<file path="src/rtl/sign_extend_pkg.sv">
// -----------------------------------------------------------------------------
// sign_extend_pkg
//   Shared definitions for the immediate-extension block: the 2-bit
//   extension-mode encodings and the default immediate/datapath widths.
// -----------------------------------------------------------------------------
package sign_extend_pkg;

  // Default widths: 16-bit MIPS immediate widened onto a 32-bit datapath.
  localparam int SE_IN_W  = 16;
  localparam int SE_OUT_W = 32;

  typedef logic [1:0] ext_mode_t;

  // Extension modes for the registered path.
  localparam ext_mode_t EXT_SIGN = 2'b00;  // sign extension
  localparam ext_mode_t EXT_ZERO = 2'b01;  // zero extension
  localparam ext_mode_t EXT_LUI  = 2'b10;  // immediate in the upper bits
  localparam ext_mode_t EXT_BOFS = 2'b11;  // sign-extended word offset (<< 2)

endpackage : sign_extend_pkg

</file>
<file path="src/rtl/sign_extend_if.sv">
// -----------------------------------------------------------------------------
// sign_extend_if
//   Bundles the data/handshake signals of sign_extend.
//   master : drives value, in_valid, ext_mode; observes the results
//   slave  : the extension block itself
//   Signals:
//     value     immediate field, instr[IN_W-1:0]
//     outputval combinational sign extension of value
//     in_valid  qualifies value/ext_mode for the registered path
//     ext_mode  extension mode for the registered path
//     ext_q     registered, mode-selected result
//     out_valid ext_q holds a result captured on the previous cycle
// -----------------------------------------------------------------------------
interface sign_extend_if
  import sign_extend_pkg::*;
#(
  parameter int IN_W  = SE_IN_W,
  parameter int OUT_W = SE_OUT_W
);

  logic [IN_W-1:0]  value;
  logic [OUT_W-1:0] outputval;
  logic             in_valid;
  ext_mode_t        ext_mode;
  logic [OUT_W-1:0] ext_q;
  logic             out_valid;

  modport master (
    output value, in_valid, ext_mode,
    input  outputval, ext_q, out_valid
  );

  modport slave (
    input  value, in_valid, ext_mode,
    output outputval, ext_q, out_valid
  );

endinterface : sign_extend_if

</file>
<file path="src/rtl/sign_extend_core.sv">
// -----------------------------------------------------------------------------
// sign_extend_core
//   Combinational extension mux: widens an IN_W immediate to OUT_W bits
//   according to mode_i (sign, zero, LUI or branch offset).
//   Ports:
//     value_i  [IN_W-1:0]  immediate field
//     mode_i   [1:0]       extension mode (EXT_* from sign_extend_pkg)
//     result_o [OUT_W-1:0] extended result
// -----------------------------------------------------------------------------
module sign_extend_core
  import sign_extend_pkg::*;
#(
  parameter int IN_W  = SE_IN_W,
  parameter int OUT_W = SE_OUT_W
) (
  input  logic [IN_W-1:0]  value_i,
  input  ext_mode_t        mode_i,
  output logic [OUT_W-1:0] result_o
);

  logic [OUT_W-1:0] sext;
  logic [OUT_W-1:0] zext;

  // Size casts stay legal when IN_W == OUT_W, where a zero-width
  // replication would not.
  assign sext = OUT_W'(signed'(value_i));
  assign zext = OUT_W'(value_i);

  // NOTE: result_o is assigned on every path (default first), so no latch
  // is inferred for this combinational block.
  always_comb begin
    result_o = sext;
    case (mode_i)
      EXT_SIGN: result_o = sext;
      EXT_ZERO: result_o = zext;
      EXT_LUI:  result_o = zext << (OUT_W - IN_W);
      // Bits shifted past the MSB are dropped: the offset wraps mod 2^OUT_W.
      EXT_BOFS: result_o = sext << 2;
      default:  result_o = sext;
    endcase
  end

endmodule : sign_extend_core

</file>
<file path="src/rtl/sign_extend.sv">
// -----------------------------------------------------------------------------
// sign_extend
//   Widens a MIPS instruction immediate for the ALU operand and branch/LUI
//   datapaths. Two outputs:
//     outputval : zero-latency sign extension, independent of clk/rst
//     ext_q     : mode-selected extension registered with 1-cycle latency,
//                 qualified by out_valid
//   Ports:
//     clk  single clock, rising edge
//     rst  synchronous, active-high reset
//     bus  sign_extend_if.slave (value, in_valid, ext_mode in;
//          outputval, ext_q, out_valid out)
//   IN_W must not exceed OUT_W.
// -----------------------------------------------------------------------------
module sign_extend
  import sign_extend_pkg::*;
#(
  parameter int IN_W  = SE_IN_W,
  parameter int OUT_W = SE_OUT_W
) (
  input  logic          clk,
  input  logic          rst,
  sign_extend_if.slave  bus
);

  logic [OUT_W-1:0] sext_comb;
  logic [OUT_W-1:0] ext_comb;

  logic [OUT_W-1:0] ext_d;
  logic [OUT_W-1:0] ext_q_q;
  logic             valid_d;
  logic             valid_q;

  // Combinational path: mode hard-wired to sign extension.
  sign_extend_core #(
    .IN_W  (IN_W),
    .OUT_W (OUT_W)
  ) u_core_comb (
    .value_i  (bus.value),
    .mode_i   (EXT_SIGN),
    .result_o (sext_comb)
  );

  // Registered path: mode chosen per transaction.
  sign_extend_core #(
    .IN_W  (IN_W),
    .OUT_W (OUT_W)
  ) u_core_reg (
    .value_i  (bus.value),
    .mode_i   (bus.ext_mode),
    .result_o (ext_comb)
  );

  // Result holds when no new input is offered; valid only pulses for the
  // cycle following an accepted input.
  always_comb begin
    ext_d   = ext_q_q;
    valid_d = 1'b0;
    if (bus.in_valid) begin
      ext_d   = ext_comb;
      valid_d = 1'b1;
    end
  end

  // NOTE: sequential state uses non-blocking assignments so every register
  // samples pre-edge values regardless of statement order.
  always_ff @(posedge clk) begin
    if (rst) begin
      ext_q_q <= '0;
      valid_q <= 1'b0;
    end else begin
      ext_q_q <= ext_d;
      valid_q <= valid_d;
    end
  end

  assign bus.outputval = sext_comb;
  assign bus.ext_q     = ext_q_q;
  assign bus.out_valid = valid_q;

endmodule : sign_extend

</file>
<file path="src/flat_wrapper.sv">
// flat-port wrapper written by rule: the top's interface ports become plain ports
module sign_extend_flat import sign_extend_pkg::*;
#(
  parameter int IN_W  = SE_IN_W,
  parameter int OUT_W = SE_OUT_W
)
  (clk, rst, bus_value, bus_in_valid, bus_ext_mode, bus_outputval, bus_ext_q, bus_out_valid);
  sign_extend_if #(.IN_W(IN_W), .OUT_W(OUT_W)) bus_i ();
  input  logic clk;
  input  logic rst;
  input wire logic [$bits(bus_i.value)-1:0] bus_value;
  input wire logic [$bits(bus_i.in_valid)-1:0] bus_in_valid;
  input wire logic [$bits(bus_i.ext_mode)-1:0] bus_ext_mode;
  output wire logic [$bits(bus_i.outputval)-1:0] bus_outputval;
  output wire logic [$bits(bus_i.ext_q)-1:0] bus_ext_q;
  output wire logic [$bits(bus_i.out_valid)-1:0] bus_out_valid;
  assign bus_i.value = bus_value;
  assign bus_i.in_valid = bus_in_valid;
  assign bus_i.ext_mode = bus_ext_mode;
  assign bus_outputval = bus_i.outputval;
  assign bus_ext_q = bus_i.ext_q;
  assign bus_out_valid = bus_i.out_valid;
  sign_extend #(.IN_W(IN_W), .OUT_W(OUT_W)) u_core (.clk(clk), .rst(rst), .bus(bus_i));
endmodule
</file>
<file path="config.mk">
export PLATFORM = asap7
export DESIGN_NAME = sign_extend_flat
export DESIGN_NICKNAME = d
export VERILOG_FILES = /design/src/rtl/sign_extend_pkg.sv /design/src/rtl/sign_extend_if.sv /design/src/rtl/sign_extend_core.sv /design/src/rtl/sign_extend.sv /design/src/flat_wrapper.sv
export SDC_FILE = /design/constraint.sdc
export NUM_CORES = 1
export LEC_CHECK = 0
export BUFFER_PORTS_ARGS = -buffer_cell BUFx4_ASAP7_75t_R
export CAP_MARGIN = 40
export CORE_MARGIN = 1.2
export CORE_UTILIZATION = 44
export CORNER = WC
export CTS_CLUSTER_SIZE = 20
export DETAILED_ROUTE_END_ITERATION = 10
export PLACE_DENSITY = 0.76
export SLEW_MARGIN = 20
export SYNTH_ARGS = -nofsm -noshare
export SYNTH_HDL_FRONTEND = slang
export SYNTH_SLANG_ARGS = --single-unit
</file>
<file path="constraint.sdc">
# times in ps, capacitances in fF
create_clock -name clk -period 270 [get_ports clk]
set_clock_uncertainty 15 [all_clocks]
set_input_delay 54 -clock clk [delete_from_list [all_inputs] [get_ports clk]]
set_output_delay 54 -clock clk [all_outputs]
set_load 10 [all_outputs]
</file>
==> qor.txt <==
==========================================================================================
# fillers ...................................................................          271
Worst setup SP type .........................................................         flop
Fraction of the cycle the final worst path needs ............................        1.113
Largest net degree at the start of global routing ...........................           22
Sequential-to-total area share from yosys stat ..............................       0.3741
Die outline width ...........................................................     10.05 um
Crit Reg-Reg Startpoint ..................................................... u_core.bus.ext_q[16]
Slew at the pin closest to its max-slew limit ...............................     107.0 ps
Layout-stage area growth over the synthesis result ..........................       46.03%
Later-pin clock latency in the skew report ..................................        73 ps
Via count normalized by instance count ......................................        6.212
Storage element area ........................................................    9.623 um2
Clock edge transition at the registers on the reported setup and hold paths .        45 ps
Nets ........................................................................          311
Peak ir drop on the vdd network .............................................     2.066 mV
Endpoint kind of the worst setup timing path ................................  output port
Clock period minus worst slack ..............................................     300.4 ps
Initial cell density of the core ............................................       0.4667
Area of the multi-input gates ...............................................    9.769 um2
H-tree levels ...............................................................            2
Overall die height ..........................................................     10.05 um
Hold violation total from the final report ..................................            0
Total GRT Usage .............................................................      0.07331
Count of hold-fix buffers inserted at cts ...................................            0
Length of the first detailed-routing pass in iterations .....................            4
Worst reg2reg path depth ....................................................            4
Leakage Power ...............................................................     530.6 nW
Flops & latches, synth ......................................................           33
Vias in the first global route ..............................................         2024
WP data arrival .............................................................       231 ps
Residual DRC ................................................................            0
Worst Setup Path Type ....................................................... flop to output port
Vias ........................................................................         2137
Count of inserted antenna diode cells .......................................            0
Total Neg Setup Slack .......................................................    -707.4 ps
Maximum count of clock buffers along a single path ..........................            2
Maximum achievable frequency ................................................     3328 MHz
Count of nets left with antenna violations after detail routing .............            0
Overall overflow remaining after global route ...............................            0
Mapped Nets .................................................................          226
Worst setup endpoint ........................................................ bus_ext_q[21]
Avg Inst Size Synth .........................................................   0.1255 um2
Tightest Hold Check Type .................................................... primary input to flop
Average wire length per cell after detail routing ...........................     1.776 um
Violations in the final reports ............................................. setup timing
Worst Setup Slack, final ....................................................    -30.45 ps
Reg2reg setup slack .........................................................        35 ps
Aggregate routed wire length ................................................       611 um
Mapped cell area ............................................................    25.72 um2
Row Count ...................................................................           27
Number of top-level design ports ............................................           86
Total power density per cell area ...........................................  8500 mW/mm2
Placer's final routability congestion estimate ..............................       0.5062
Number of maximum-capacitance violations ....................................            0
Total die area ..............................................................    100.9 um2
Startpoint of the most critical setup path .................................. u_core.bus.ext_q[21]
Synth warnings ..............................................................            1
Share of final-layout standard cells stronger than drive strength 1 .........       0.6379
Number of setup violations in the final report ..............................           33
Headroom to the max-slew limit ..............................................       0.6655
Setup repair after global routing missed its margin .........................          yes
Number of unique standard cell types used by synthesis ......................           18
Maximum fanout encountered on the critical timing path ......................            2
Total clock sinks ...........................................................           33
Outcome ..................................................................... finished, violations left
Clock tree from TritonCTS ...................................................         done
Dpl hpwl ....................................................................       434 um
Capture instance of the worst register-to-register path ..................... u_core.bus.ext_q[16]
IO Port Bufs ................................................................           85
Floorplan Core Area .........................................................    55.11 um2
Number of pins with negative max-slew slack in the final report .............            0
Number of CTS-inserted buffers ..............................................            5
Cell at the root of the clock tree ..........................................        BUFx2
Starting DRC count in detailed routing ......................................           59
Critical path required time .................................................       201 ps
Total power draw ............................................................    0.3192 mW
Syn Inst Count ..............................................................          205
Global-route wire length before repair ......................................       938 um
==========================================================================================
## power by group
| part | leakage, nW | total, mW | internal (mW) | switching (mW) |
|---|---|---|---|---|
| Sequential | 92.5 | 0.126 | 0.122 | 0.00398 |
| Combinational | 431 | 0.135 | 0.0527 | 0.0823 |
| Clock | 7.54 | 0.0580 | 0.0228 | 0.0352 |
## cells in the mapped netlist
cell type	number	area [um2]
BUFx2	41	2.989
INVx1	36	1.575
DFFHQNx1	33	9.623
BUFx3	16	1.400
OA211x2	16	1.866
NAND2x1	15	1.312
AO221x1	14	2.041
AOI221x1	14	2.858
AND2x2	3	0.2624
AND3x1	3	0.2624
NOR2x1	3	0.2624
OA21x2	3	0.3062
AO21x1	2	0.1750
BUFx6f	2	0.2916
AND2x4	1	0.1458
AOI21x1	1	0.1166
INVx3	1	0.07290
XNOR2x2	1	0.1604
## critical path, cell delays in order, from the launching register on
cell and delay, ps:
DFFHQNx1 92, INVx1 26, BUFx6f 38
## sequential cells by signal (all words and copies together), names as in the netlist
signal and count:
u_core.bus.ext_q 32, u_core.bus.out_valid 1
## timing repair
item | in CTS | in global routing
gates resized for setup | 66 | 0
endpoints found under the hold margin | 0 | 0
cloned | 0 | 0
pin swaps | 0 | 0
setup endpoints to repair | 33 | 33
setup buffers | 29 | 13
## cell families (layout without fill, tap and decap cells)
group                     after synthesis  count (layout)  synth area share
AOI/OAI and AO/OA                      50              50            0.2863
xor gates and xnor gates                1               1          0.006236
buffers and inverters                  96             181            0.2460
DFF                                    33              33            0.3741
and+or+nand+nor                        25              25           0.08730
## worst min-delay path by stage
stage                          from              endpoint  slack (ps)  cells after the start
2_1_floorplan         bus_value[11]  u_core.bus.ext_q[27]          58                      2
3_3_place_gp   u_core.bus.ext_q[28]  u_core.bus.ext_q[28]          74                      1
3_5_place_dp   u_core.bus.ext_q[27]  u_core.bus.ext_q[27]          72                      1
4_1_cts               bus_value[14]  u_core.bus.ext_q[30]          18                      3
5_1_grt                bus_value[8]  u_core.bus.ext_q[24]          16                      3
6_report               bus_value[2]  u_core.bus.ext_q[18]          18                      3
## routing by layer
metal  GRT usage  wire, um  part of all wire  up-vias
M7             0         0                 0        -
M6             0         0                 0        0
M5       0.04846        60             0.098        0
M4       0.02476        48             0.079       68
M3        0.1398       287              0.47      177
M2        0.1468       215              0.35     1080
M1             -         -                 -      812
## layout make-up
cell class,count,share of cell area
multi-input cells,76,0.2601
repair buffers,137,0.3769
flip-flops and latches,33,0.2562
clock buffers,7,0.01475
well taps,54,0.04193
inverters,37,0.05008
## cells in the final DEF (no fill, tap or decap), types with 14 or more instances in the layout
cell type   n
DFFHQNx1   33
BUFx2      53
BUFx4      52
INVx2      16
NAND2x1    15
OA211x2    16
AOI221x1   14
BUFx6f     36
INVx1      20
AO221x1    14
## metrics by stage
step,cell area (um2),hold slack (ps),utilization,std cells,setup WS [ps]
2_1_floorplan,25.95,57.97,-,205,5.428
3_3_place_gp,32.50,73.79,0.5897,295,-7.234
3_5_place_dp,32.50,71.61,0.5897,295,-10.02
4_1_cts,36.61,17.66,0.6643,331,-32.07
5_1_grt,37.56,16.20,0.6815,344,-39.50
6_report,37.56,18.19,0.6815,344,-30.45
Note: power is estimated with default switching activity, not from simulation.
